[src/rtl/regfile_scoreboard.sv]
// Multi-read-port register file with a per-register busy scoreboard.
// Decode/issue reads operands and reserves destinations; writeback
// writes results (byte-masked) and releases the reservations.
module regfile_scoreboard #(
  parameter int REG_NUMBER     = 32,
  parameter int REG_WIDTH      = 32,
  parameter int READ_PORTS     = 2,
  parameter int ZERO_REG       = 1,
  parameter int REG_ADDR_WIDTH = $clog2(REG_NUMBER),
  parameter int MASK_WIDTH     = REG_WIDTH / 8
) (
  input  logic                                 clk,
  input  logic                                 rst,
  input  logic [READ_PORTS*REG_ADDR_WIDTH-1:0] rd_addr,
  output logic [READ_PORTS*REG_WIDTH-1:0]      rd_data,
  output logic [READ_PORTS-1:0]                rd_busy,
  input  logic                                 wr_en,
  input  logic [REG_ADDR_WIDTH-1:0]            wr_addr,
  input  logic [REG_WIDTH-1:0]                 wr_data,
  input  logic [MASK_WIDTH-1:0]                wr_byte_mask,
  input  logic                                 rsv_en,
  input  logic [REG_ADDR_WIDTH-1:0]            rsv_addr,
  output logic [$clog2(REG_NUMBER+1)-1:0]      busy_count
);

  localparam int CW = $clog2(REG_NUMBER + 1);

  logic [REG_WIDTH-1:0]  regs [REG_NUMBER];
  logic [REG_NUMBER-1:0] busy;
  logic [REG_WIDTH-1:0]  merged;
  logic                  wr_ok;
  logic                  rsv_ok;
  logic                  set_new;
  logic                  clr_old;

  // Qualified write/reserve strobes: register 0 is untouchable when hardwired.
  assign wr_ok  = wr_en  && !((ZERO_REG != 0) && (wr_addr  == '0));
  assign rsv_ok = rsv_en && !((ZERO_REG != 0) && (rsv_addr == '0));

  // A busy bit that actually turns on, and one that actually turns off;
  // a reservation to the retiring register keeps it busy, so no clear.
  assign set_new = rsv_ok && !busy[rsv_addr];
  assign clr_old = wr_ok && busy[wr_addr] && !(rsv_ok && (rsv_addr == wr_addr));

  // Merge the writeback bytes with the currently stored value.
  always_comb begin
    merged = regs[wr_addr];
    for (int i = 0; i < MASK_WIDTH; i++) begin
      if (wr_byte_mask[i]) begin
        merged[i*8 +: 8] = wr_data[i*8 +: 8];
      end
    end
  end

  // Register storage: cleared on reset, written with the merged word.
  always_ff @(posedge clk or posedge rst) begin
    if (rst) begin
      for (int r = 0; r < REG_NUMBER; r++) begin
        regs[r] <= '0;
      end
    end else if (wr_ok) begin
      regs[wr_addr] <= merged;
    end
  end

  // Scoreboard bits: writeback releases, issue reserves; the reserve is
  // applied last so it wins when both target the same register.
  always_ff @(posedge clk or posedge rst) begin
    if (rst) begin
      busy <= '0;
    end else begin
      if (wr_ok) begin
        busy[wr_addr] <= 1'b0;
      end
      if (rsv_ok) begin
        busy[rsv_addr] <= 1'b1;
      end
    end
  end

  // Running popcount of the busy bits, tracked incrementally.
  always_ff @(posedge clk or posedge rst) begin
    if (rst) begin
      busy_count <= '0;
    end else begin
      case ({set_new, clr_old})
        2'b10:   busy_count <= busy_count + CW'(1);
        2'b01:   busy_count <= busy_count - CW'(1);
        default: busy_count <= busy_count;
      endcase
    end
  end

  // Combinational read ports with zero-register and writeback bypass;
  // the bypass is held off during reset so reads stay at zero.
  always_comb begin
    rd_data = '0;
    rd_busy = '0;
    for (int p = 0; p < READ_PORTS; p++) begin
      if ((ZERO_REG != 0) && (rd_addr[p*REG_ADDR_WIDTH +: REG_ADDR_WIDTH] == '0)) begin
        rd_data[p*REG_WIDTH +: REG_WIDTH] = '0;
        rd_busy[p]                        = 1'b0;
      end else if (wr_en && !rst &&
                   (rd_addr[p*REG_ADDR_WIDTH +: REG_ADDR_WIDTH] == wr_addr)) begin
        rd_data[p*REG_WIDTH +: REG_WIDTH] = merged;
        rd_busy[p]                        = 1'b0;
      end else begin
        rd_data[p*REG_WIDTH +: REG_WIDTH] = regs[rd_addr[p*REG_ADDR_WIDTH +: REG_ADDR_WIDTH]];
        rd_busy[p]                        = busy[rd_addr[p*REG_ADDR_WIDTH +: REG_ADDR_WIDTH]];
      end
    end
  end

endmodule

[config.mk]
export PLATFORM = ihp-sg13g2
export DESIGN_NAME = regfile_scoreboard
export DESIGN_NICKNAME = d
export VERILOG_FILES = /design/src/rtl/regfile_scoreboard.sv
export SDC_FILE = /design/constraint.sdc
export NUM_CORES = 2
export LEC_CHECK = 0
export BUFFER_PORTS_ARGS = -buffer_cell sg13g2_buf_4
export CORE_ASPECT_RATIO = 1.25
export CORE_UTILIZATION = 40
export DETAILED_ROUTE_END_ITERATION = 7
export PLACE_DENSITY_LB_ADDON = 0.2
export SYNTH_ARGS = -nofsm -noshare
export SYNTH_HDL_FRONTEND = slang
export SYNTH_SLANG_ARGS = --single-unit
[constraint.sdc]
create_clock -name clk -period 22 [get_ports clk]
set_input_delay 2.2 -clock clk [delete_from_list [all_inputs] [get_ports clk]]
set_output_delay 2.2 -clock clk [all_outputs]
set_load 0.01 [all_outputs]
[ihp-sg13g2_excerpts/config.mk]
# Excerpt of ihp-sg13g2/config.mk
# The design's config.mk overrides what is set with ?=.
export DONT_USE_CELLS += \
sg13g2_lgcp_1 \
sg13g2_sighold \
sg13g2_slgcp_1 \
sg13g2_dfrbp_2
export CORE_MARGIN ?= 17.5
export PLACE_DENSITY ?= 0.65
export MIN_ROUTING_LAYER    ?= Metal2
export MAX_ROUTING_LAYER    ?= Metal5
[ihp-sg13g2_excerpts/tech.lef]
# Excerpt of ihp-sg13g2/lef/sg13g2_tech.lef
LAYER Metal2
  TYPE ROUTING ;
  DIRECTION VERTICAL ;
  PITCH 0.48 ;
  WIDTH 0.20 ;
END Metal2
LAYER Metal3
  TYPE ROUTING ;
  DIRECTION HORIZONTAL ;
  PITCH 0.42 ;
  WIDTH 0.20 ;
END Metal3
LAYER Metal4
  TYPE ROUTING ;
  DIRECTION VERTICAL ;
  PITCH 0.48 ;
  WIDTH 0.20 ;
END Metal4
LAYER Metal5
  TYPE ROUTING ;
  DIRECTION HORIZONTAL ;
  PITCH 0.42 ;
  WIDTH 0.20 ;
END Metal5
# Excerpt of ihp-sg13g2/lef/sg13g2_stdcell.lef
SITE CoreSite
  CLASS CORE ;
  SIZE 0.48 BY 3.78 ;
END CoreSite
[ihp-sg13g2_excerpts/setRC.tcl]
# Excerpt of ihp-sg13g2/setRC.tcl
# kohm/um and pF/um, for estimates until the routed wires are extracted.
set_layer_rc -layer Metal2 -resistance 2.53519E-03 -capacitance 1.69121E-04
set_layer_rc -layer Metal3 -resistance 1.54329E-03 -capacitance 1.82832E-04
set_layer_rc -layer Metal4 -resistance 6.31424E-04 -capacitance 1.66454E-04
set_layer_rc -layer Metal5 -resistance 6.84051E-04 -capacitance 8.57431E-05
set_wire_rc -signal -resistance 2.07259E-03 -capacitance 1.73072E-04
set_wire_rc -clock -resistance 2.48603E-03 -capacitance 1.44812E-04
[ihp-sg13g2_excerpts/cells.lib]
/* An excerpt, not the whole library; the values are those that the flow read. It holds, for a
   selection of cell families, the type with the most instances after synthesis. It also covers part
   of the worst setup path after synthesis. Delay tables are given for some arcs of that path. Where
   several tables fit an arc's edges, the slowest sets its delay; tables that set no delay on this
   path are left out. Everything else is left out. */
/* ihp-sg13g2/lib/sg13g2_stdcell_typ_1p20V_25C.lib */
library (sg13g2_stdcell_typ_1p20V_25C) {
  delay_model : table_lookup;
  capacitive_load_unit (1,pf);
  leakage_power_unit : "1pW";
  time_unit : "1ns";
  voltage_unit : "1V";
  input_threshold_pct_fall : 50;
  input_threshold_pct_rise : 50;
  nom_temperature : 25;
  nom_voltage : 1.2;
  output_threshold_pct_fall : 50;
  output_threshold_pct_rise : 50;
  slew_lower_threshold_pct_fall : 20;
  slew_lower_threshold_pct_rise : 20;
  slew_upper_threshold_pct_fall : 80;
  slew_upper_threshold_pct_rise : 80;
  operating_conditions (sg13g2_stdcell_typ_1p20V_25C) {
    process : 1;
    temperature : 25;
    voltage : 1.2;
  }
  lu_table_template (TIMING_DELAY_7x7ds1) {
    variable_1 : input_net_transition;
    variable_2 : total_output_net_capacitance;
  }
  cell (sg13g2_buf_16) {
    area : 45.36;
    pin (X) {
      direction : "output";
      function : "A";
      timing () {
        related_pin : "A";
        timing_sense : positive_unate;
        timing_type : combinational;
        cell_rise (TIMING_DELAY_7x7ds1) {
          index_1 ("0.0186, 0.0966, 0.174, 0.3294, 0.6408, 1.263, 2.5074");
          index_2 ("0.001, 0.3744, 0.624, 1.0368, 1.728, 2.88, 4.8");
          values ( \
            "0.0559696, 0.129942, 0.174003, 0.246122, 0.366899, 0.567565, 0.901839", \
            "0.09361, 0.168776, 0.212744, 0.284899, 0.405533, 0.606663, 0.940961", \
            "0.118026, 0.195208, 0.238981, 0.311206, 0.431669, 0.632459, 0.966917", \
            "0.153532, 0.234971, 0.278392, 0.350112, 0.470125, 0.670778, 1.00496", \
            "0.20233, 0.294003, 0.336776, 0.408536, 0.527923, 0.72739, 1.06152", \
            "0.267844, 0.375442, 0.419163, 0.490642, 0.60992, 0.808407, 1.14129", \
            "0.357741, 0.487835, 0.534002, 0.609052, 0.728364, 0.926306, 1.25873" \
          );
        }
      }
    }
    pin (A) {
      direction : "input";
      capacitance : 0.0170499;
      rise_capacitance : 0.0173358;
      fall_capacitance : 0.016764;
    }
  }
  cell (sg13g2_dfrbpq_1) {
    area : 48.9888;
    cell_leakage_power : 510.516;
    pin (Q) {
      direction : "output";
      function : "IQ";
    }
    pin (CLK) {
      direction : "input";
      capacitance : 0.00276968;
      rise_capacitance : 0.00296935;
      fall_capacitance : 0.00253673;
    }
    pin (D) {
      direction : "input";
      capacitance : 0.00141962;
      rise_capacitance : 0.00140953;
      fall_capacitance : 0.00142972;
    }
    pin (RESET_B) {
      direction : "input";
      capacitance : 0.00508666;
      rise_capacitance : 0.00509659;
      fall_capacitance : 0.00507838;
    }
    ff (IQ,IQN) {
      clear : "RESET_B'";
      clocked_on : "CLK";
      next_state : "D";
    }
  }
  cell (sg13g2_mux4_1) {
    area : 38.1024;
    cell_leakage_power : 464.975;
    pin (X) {
      direction : "output";
      function : "(A0*(!S0*!S1))+(A1*(S0*!S1))+(A2*(!S0*S1))+(A3*(S0*S1))";
      timing () {
        related_pin : "S0";
        timing_sense : negative_unate;
        timing_type : combinational;
        when : "(A2 * !A3 * S1)";
        cell_fall (TIMING_DELAY_7x7ds1) {
          index_1 ("0.0186, 0.0966, 0.174, 0.3294, 0.6408, 1.263, 2.5074");
          index_2 ("0.001, 0.0234, 0.039, 0.0648, 0.108, 0.18, 0.3");
          values ( \
            "0.194835, 0.275779, 0.316005, 0.376246, 0.473544, 0.633285, 0.898353", \
            "0.234428, 0.315231, 0.355565, 0.416041, 0.513167, 0.672991, 0.938279", \
            "0.259685, 0.3404, 0.380296, 0.440952, 0.538142, 0.697789, 0.963171", \
            "0.296848, 0.377372, 0.417106, 0.477745, 0.574825, 0.734406, 0.999884", \
            "0.352369, 0.433161, 0.472763, 0.533236, 0.630368, 0.789764, 1.05485", \
            "0.432988, 0.514317, 0.554269, 0.61458, 0.711835, 0.871289, 1.13639", \
            "0.545097, 0.628162, 0.66899, 0.729649, 0.827378, 0.987331, 1.25271" \
          );
        }
      }
    }
    pin (A0) {
      direction : "input";
      capacitance : 0.0027824;
      rise_capacitance : 0.00282588;
      fall_capacitance : 0.00273892;
    }
    pin (A1) {
      direction : "input";
      capacitance : 0.00275974;
      rise_capacitance : 0.00280055;
      fall_capacitance : 0.00271894;
    }
    pin (A2) {
      direction : "input";
      capacitance : 0.00278105;
      rise_capacitance : 0.0028228;
      fall_capacitance : 0.0027393;
    }
    pin (A3) {
      direction : "input";
      capacitance : 0.00284281;
      rise_capacitance : 0.00288339;
      fall_capacitance : 0.00280222;
    }
    pin (S0) {
      direction : "input";
      capacitance : 0.00824878;
      rise_capacitance : 0.00983066;
      fall_capacitance : 0.0066669;
    }
    pin (S1) {
      direction : "input";
      capacitance : 0.00501805;
      rise_capacitance : 0.0050733;
      fall_capacitance : 0.0049628;
    }
  }
  cell (sg13g2_nand2_1) {
    area : 7.2576;
    cell_leakage_power : 81.2456;
    pin (Y) {
      direction : "output";
      function : "!(A*B)";
    }
    pin (A) {
      direction : "input";
      capacitance : 0.00288593;
      rise_capacitance : 0.00292764;
      fall_capacitance : 0.00284422;
    }
    pin (B) {
      direction : "input";
      capacitance : 0.00297812;
      rise_capacitance : 0.00309603;
      fall_capacitance : 0.0028602;
    }
  }
  cell (sg13g2_nand4_1) {
    area : 10.8864;
    pin (Y) {
      direction : "output";
      function : "!(A*B*C*D)";
      timing () {
        related_pin : "C";
        timing_sense : negative_unate;
        timing_type : combinational;
        cell_fall (TIMING_DELAY_7x7ds1) {
          index_1 ("0.0186, 0.0966, 0.174, 0.3294, 0.6408, 1.263, 2.5074");
          index_2 ("0.001, 0.0234, 0.039, 0.0648, 0.108, 0.18, 0.3");
          values ( \
            "0.0791897, 0.257114, 0.379621, 0.581898, 0.920276, 1.48483, 2.42468", \
            "0.10484, 0.287102, 0.410026, 0.612881, 0.951772, 1.51633, 2.45636", \
            "0.122763, 0.31317, 0.436788, 0.639716, 0.978718, 1.5433, 2.48382", \
            "0.149237, 0.359991, 0.487556, 0.692292, 1.03187, 1.59691, 2.53813", \
            "0.184844, 0.43981, 0.57861, 0.793643, 1.13878, 1.70466, 2.64554", \
            "0.231357, 0.56474, 0.728882, 0.968928, 1.3381, 1.91894, 2.86522", \
            "0.305536, 0.750595, 0.96008, 1.24848, 1.67121, 2.30329, 3.28792" \
          );
        }
      }
    }
    pin (A) {
      direction : "input";
      capacitance : 0.00287103;
      rise_capacitance : 0.00290247;
      fall_capacitance : 0.00283958;
    }
    pin (B) {
      direction : "input";
      capacitance : 0.00301034;
      rise_capacitance : 0.00310698;
      fall_capacitance : 0.00291369;
    }
    pin (C) {
      direction : "input";
      capacitance : 0.00302907;
      rise_capacitance : 0.00313842;
      fall_capacitance : 0.00291972;
    }
    pin (D) {
      direction : "input";
      capacitance : 0.00299934;
      rise_capacitance : 0.00312127;
      fall_capacitance : 0.00287742;
    }
  }
  cell (sg13g2_o21ai_1) {
    area : 9.072;
    cell_leakage_power : 126.64;
    pin (Y) {
      direction : "output";
      function : "!((A1+A2)*B1)";
    }
    pin (A1) {
      direction : "input";
      capacitance : 0.00337155;
      rise_capacitance : 0.00346418;
      fall_capacitance : 0.00327892;
    }
    pin (A2) {
      direction : "input";
      capacitance : 0.0033406;
      rise_capacitance : 0.00352754;
      fall_capacitance : 0.00315366;
    }
    pin (B1) {
      direction : "input";
      capacitance : 0.00320963;
      rise_capacitance : 0.00329962;
      fall_capacitance : 0.00311964;
    }
  }
}
# --- After elaboration in Yosys (flattened, before gate mapping) ---
# Index checks and enable logic that the tools add are counted.
word_totals:
  reg_bits: 1062
  input_bits: 60
  output_inout_bits: 72
  elab_cells: 118
classes:
  add_sub_neg: 2
  n_lt_le_gt_ge: 10
  eq_ne: 5
  muxes: 39
  n_bitwise: 6
  n_reduce_logical: 22
ops:
  columns: ["operator", "n"]
  rows:
  - ["bitwise mux 1024 bit", 1]
  - ["binary-select mux 32 bit (select 5 bit)", 3]
  - ["2-to-1 mux 32 bit", 13]
  - ["demux 32 bit (select 5 bit)", 1]
  - ["bitwise AND 32 bit", 1]
  - ["2-to-1 mux 8 bit", 4]
  - ["NOT 32 bit", 1]
  - ["OR 32 bit", 1]
  - ["< comparator 5 x 6 -> 1 bit, second input constant", 4]
  - ["binary-select mux 1 bit (select 5 bit)", 4]
  - ["zero test 5 bit", 4]
  - ["greater-or-equal comparator 6 bit, second input constant", 3]
  - ["NOT 5 -> 6 bit", 3]
  - ["equality test 5 bit", 3]
  - ["logical AND 1 bit", 12]
  - ["one-hot mux 6 bit (2 select lines)", 1]
  - ["demux 1 bit (select 5 bit)", 2]
  - ["greater-or-equal comparator 5 x 1 -> 1 bit, second input constant", 2]
  - ["2-to-1 mux 1 bit", 10]
  - ["adder 6 x 1 -> 6 bit, second input constant", 1]
  - ["< comparator 6 x 1 -> 1 bit, second input constant", 1]
  - ["subtractor 6 x 1 -> 6 bit, second input constant", 1]
  - ["zero test 1 bit", 5]
  - ["equality test 2 x 1 -> 1 bit, second input constant", 1]
  - ["other kinds (2)", 2]

# --- Logic depth before layout (Yosys ltp) ---
depth:
  word_depth: 9
  mapped_depth: 13
  ltp_nobuf: 7

# --- Worst setup path after synthesis ---
# No wires, ideal clock.
synth_path:
  kind: "input -> output"
  startpoint: "in wr_addr[0]"
  endpoint: "out rd_data[1]"
  t_arrival_ns: 3.411
  slack_ns: 16.389
  path_stages: 12
  n_path_buf: 7
  cell_sequence: "buf_16 buf_16 buf_16 buf_16 buf_16 mux4_1 a221oi_1 nand4_1 o21ai_1 buf_8 buf_16 o21ai_1"
synth_via:
  elab_chain_len: 7
synth_lines:
  columns: ["element", "line", "text"]
  rows:
  - ["start: declaration", "18", "input logic [REG_ADDR_WIDTH-1:0] wr_addr,"]
  - ["NOT 5 -> 6 bit (implied by the code)", "47", "merged = regs[wr_addr];"]
  - ["binary-select mux 32 bit (select 5 bit)", "47", null]
  - ["2-to-1 mux 32 bit (implied by the code) (2 in a row)", "47", null]
  - ["2-to-1 mux 8 bit", "49", "if (wr_byte_mask[i]) begin"]
  - ["2-to-1 mux 32 bit (*)", "103", "end else if (wr_en && !rst &&"]
  - ["2-to-1 mux 32 bit (*)", "100", "if ((ZERO_REG != 0) && (rd_addr[p*REG_ADDR_WIDTH +: REG_ADDR_WIDTH] == '0)) begin"]
  - ["end: declaration", "15", "output logic [READ_PORTS*REG_WIDTH-1:0] rd_data,"]
# Mark *: on every way between the ends. The rest lies on a longest branch, timed or not. The select of a mux whose other input is x is not followed.

# --- Final worst setup path ---
layout_path:
  startpoint: "in wr_addr[0]"
  endpoint: "out rd_data[48]"
# The elaborated chain is that of the path after synthesis.

# --- Use of the excerpt's cells after synthesis ---
synth_cell_usage:
  columns: ["lib_cell", "n", "total_area_um2"]
  rows:
  - ["o21ai_1", 1200, 10886.4]
  - ["nand2_1", 1169, 8484.1]
  - ["dfrbpq_1", 1029, 50409.5]
  - ["mux4_1", 722, 27509.9]
  - ["buf_16", 45, 2041.2]
  - ["nand4_1", 23, 250.4]
  - ["types not in the excerpt (33)", 1783, 22330.5]
  - ["total", 5971, 121912.0]

# --- Worst setup path after synthesis, arc by arc ---
# No wires, ideal clock.
synth_launch:
  kind: "input -> output"
  port_arrival_ns: 2.2000
synth_path_arcs:
  columns: ["lib_cell", "arc", "edges", "input_slew_ns", "fanout", "load_pF", "cell_delay_ns"]
  rows:
  - ["buf_16", "A -> X", "rise -> rise", 0.0000, 3, 0.0319, 0.0531]
  - ["buf_16", "A -> X", "rise -> rise", 0.0211, 7, 0.1127, 0.0793]
  - ["buf_16", "A -> X", "rise -> rise", 0.0417, 8, 0.1162, 0.0901]
  - ["buf_16", "A -> X", "rise -> rise", 0.0433, 10, 0.0963, 0.0869]
  - ["buf_16", "A -> X", "rise -> rise", 0.0386, 10, 0.0713, 0.0796]
  - ["mux4_1", "S0 -> X", "rise -> fall", 0.0324, 1, 0.0029, 0.2088]
  - ["a221oi_1", "B1 -> Y", "fall -> rise", 0.0383, 1, 0.0031, 0.1214]
  - ["nand4_1", "C -> Y", "rise -> fall", 0.1093, 1, 0.0031, 0.1252]
  - ["o21ai_1", "B1 -> Y", "fall -> rise", 0.0791, 1, 0.0087, 0.0766]
  - ["buf_8", "A -> X", "rise -> rise", 0.1230, 6, 0.0624, 0.1267]
  - ["buf_16", "A -> X", "rise -> rise", 0.0480, 10, 0.0346, 0.0768]
  - ["o21ai_1", "A1 -> Y", "rise -> fall", 0.0239, 1, 0.0100, 0.0866]
synth_path_end:
  t_arrival_ns: 3.4111
  t_required_ns: 19.8000
  slack_ns: 16.3889

==> parameters.txt <==
Parameter                              Value

Floorplan
  Die Ht    652 um
  Initial core utilization    40.3%
  Total die area    0.345 mm^2
  Top Ports    132
  Number of tapcells    0
  Number of core rows    162
  Core box area    0.302 mm^2
  Horizontal extent of the die    529 um

Drt
  Routed vias    55500
  Remaining number of nets flagged by the antenna check after routing    0
  Number of detailed-route iterations in the first pass    5
  WL final    368000 um
  Detailed-routed wire length on Metal4    25400 um
  Via density    8.46
  Metal3 WL    167000 um
  Count of routing violations after the opening detailed-route iteration    5118
  WL per Instance    56.1 um
  Metal2 Routed Length    174000 um
  Top metal layer carrying routed signals    Metal5
  Number of remaining DRC errors    0

Placed design
  GP Congestion    0.501
  Total placed instance area    0.120 mm^2
  Number of buffers inserted by port buffering    131
  DP HPWL    280000 um

STA
  Number of endpoints failing setup at the final stage    0
  Minimum clock period    8.03 ns
  RSZ-0062 raised after global routing    no
  Setup clock skew after layout    0.0178 ns
  Fin. max-slew vios    0
  Part of the cycle the worst path needs    36.5%
  Worst rel slew slack    52.1%
  Pins over their fanout limit    1
  Hold Violations, Final    0
  Fmax    125 MHz
  Total negative setup slack    0 ns
  Slew at the pin with the worst max-slew slack    1.20 ns

Worst hold path
  Hold-critical path endpoint    regs[2]
  Number of cells on the worst hold path    2
  Hold path start    regs[2]
  Min-delay worst type    register to register

Critical path
  Data required, critical path    19.80 ns
  Arr. time, crit path    5.83 ns
  Category of the critical setup timing path    input port to output port
  Cells traversed along the worst timing path    buf_4 > buf_1 > buf_1 > buf_1 > buf_1 > buf_1 > buf_1 > buf_1 > mux4_1 > mux2_1 > o21ai_1 > o21ai_1 > o21ai_1 > o21ai_1 > buf_4
  Endpoint of the worst register-to-register path    regs[124]
  Startpoint type of the worst setup path    input port
  CP Launch Point    wr_addr[0]
  Reg-to-reg setup timing slack    19.64 ns
  Category of cells accounting for the largest share of critical-path delay    buffers and inverters
  Most prevalent standard cell on the critical path    buf_1
  Worst reg2reg path depth    12
  Type of destination of the critical path    output port
  Slowest stage cell, crit path    buf_1
  Largest incremental delay on the critical path    0.39 ns
  Worst path bufs/invs    9
  Critical path peak fanout    8
  Reg-to-Reg Start    regs[796]

Power and ir drop
  Maximum resistive drop on vdd    3.41 mV
  Lkg Pwr    11700 nW
  Pwr per Cell Area    47.8 mW/mm^2

Clocking
  Total CTS buffers    178
  Number of H-tree branching levels    5
  Post-CTS Hold Buffers    0
  Clock-pin slew on the worst setup and hold paths    0.02 ns
  Setup repair bufs after CTS    0
  Clock tree from TritonCTS    built
  Longest Clk Path Bufs    4
  Sink count of the clock tree    1029
  Clock Latency Late Sink    0.44 ns
  CTS root buf    buf_16
  Number of instances resized during post-cts repair    0

Finish
  Final net count    6616
  Post-synthesis to final-layout area growth    4.94%
  Fraction of final layout cells sized beyond drive strength 1    5.09%
  Finished layout cell area    0.128 mm^2
  Antenna fix cells    0

Synth
  Syn Area/Cell    20.4 um^2
  Part of the Yosys area used for sequential elements    41.3%
  Count of unique library cells instantiated by Yosys    39
  Ys Warns    1
  Top cells by area, synth    dfrbpq_1 41%, mux4_1 23%, o21ai_1 8.9%
  Syn Inst Count    5971
  #FFs+latches synth    1029
  Area of the mapped netlist    0.122 mm^2
  Post-Syn Nets    6031
  Most used flip-flop cell after synthesis    dfrbpq_1
  Area share of the leading cell type in the synthesized netlist    41.3%
  Area leader, netlist    dfrbpq_1

Outcome
  Violations in the final reports    max-fanout violations
  Outcome    complete, but fails checks

Global route
  Total GRT Usage    13.3%
  Number of global-route vias before repair    53200
  Wire length of the first global-routing pass    506000 um
  Congestion Overflow GR    0
  Maximum number of pins on one net before global-route repair    17
  Number of antenna violations at the first check in global routing    7

Job
  Max-capacitance violation count    0
==> kinds of logic after synthesis <==
family	after synthesis	share of synthesized area, %
xor+xnor	20	0.238
simple gates	1572	9.99
buf+inv	810	9.68
compound gates	1536	12.0
mux	1004	26.8
flops	1029	41.3
==> registers in the layout (all words and copies together) (netlist names) <==
signal	cells
regs	992
busy_count	6
busy	31
==> synth_stat cells, types with 58 or more instances <==
master / count
nand2b_1: 87
o21ai_1: 1200
buf_8: 153
a22oi_1: 174
buf_2: 224
buf_1: 138
mux2_1: 282
nor2_1: 98
mux4_1: 722
nand2_1: 1169
a221oi_1: 58
dfrbpq_1: 1029
a21oi_1: 92
nand3_1: 64
buf_4: 192
==> metrics by stage <==
step | cells | utilization, % | setup slack (ns) | total power (W) | hold slack (ns)
global route | 6556 | 42.3 | 13.66 | 0.00628 | 0.323
CTS | 6556 | 42.3 | 13.93 | 0.00608 | 0.310
finish | 6556 | 42.3 | 13.97 | 0.00612 | 0.308
global placement | 6376 | 39.6 | 14.04 | 0.00426 | 0.295
detailed placement | 6376 | 39.6 | 13.92 | 0.00428 | 0.301
floorplan | 5971 | - | 2.37 | 0.00418 | 0.280
==> layout by cell type (no fill, tap or decap), types with 58 or more instances in the layout <==
cell         n
nor2_1      98
buf_1     1026
mux2_1     282
a221oi_1    58
buf_16     179
nand2_1   1169
dfrbpq_1  1029
nand3_1     64
a22oi_1    174
o21ai_1   1200
nand2b_1    87
a21oi_1     92
mux4_1     722
buf_4      131
==> worst max-delay path by stage <==
stage | to | slack [ns] | depth (start not counted)
finish | rd_data[48] | 13.97 | 15
global route | rd_data[48] | 13.66 | 15
CTS | rd_data[48] | 13.93 | 15
detailed placement | rd_data[48] | 13.92 | 15
global placement | rd_data[48] | 14.04 | 15
floorplan | busy[10] | 2.37 | 1
==> layer usage <==
metal | global-route usage [%] | vias to the layer above
Metal2 | 31.3 | 28200
Metal4 | 1.12 | 78
Metal5 | 0.0980 | -
Metal1 | - | 24700
Metal3 | 21.7 | 2452
==> worst reg2reg max path, stage by stage, from the launching register on <==
cell	delay [ns]
dfrbpq_1	0.21
mux4_1	0.22
a22oi_1	0.09
nor2_1	0.06
a221oi_1	0.16
o21ai_1	0.16
o21ai_1	0.20
buf_1	0.20
buf_1	0.21
buf_1	0.20
buf_1	0.20
buf_1	0.22
o21ai_1	0.10
==> report_power, final <==
part           total [W]  internal, W  switching [W]
sequential       0.00329      0.00302       0.000271
clock            0.00183      0.00119       0.000630
combinational   0.000997     0.000525       0.000472
==> cell type report <==
class | count | area, um^2
inverter | 58 | 330
clock buffer | 180 | 8140
multi-input combinational | 4132 | 59700
sequential | 1029 | 50400
fill | 17800 | 174000
timing repair buffer | 1157 | 9350
Note: power is estimated with default switching activity, not from simulation.
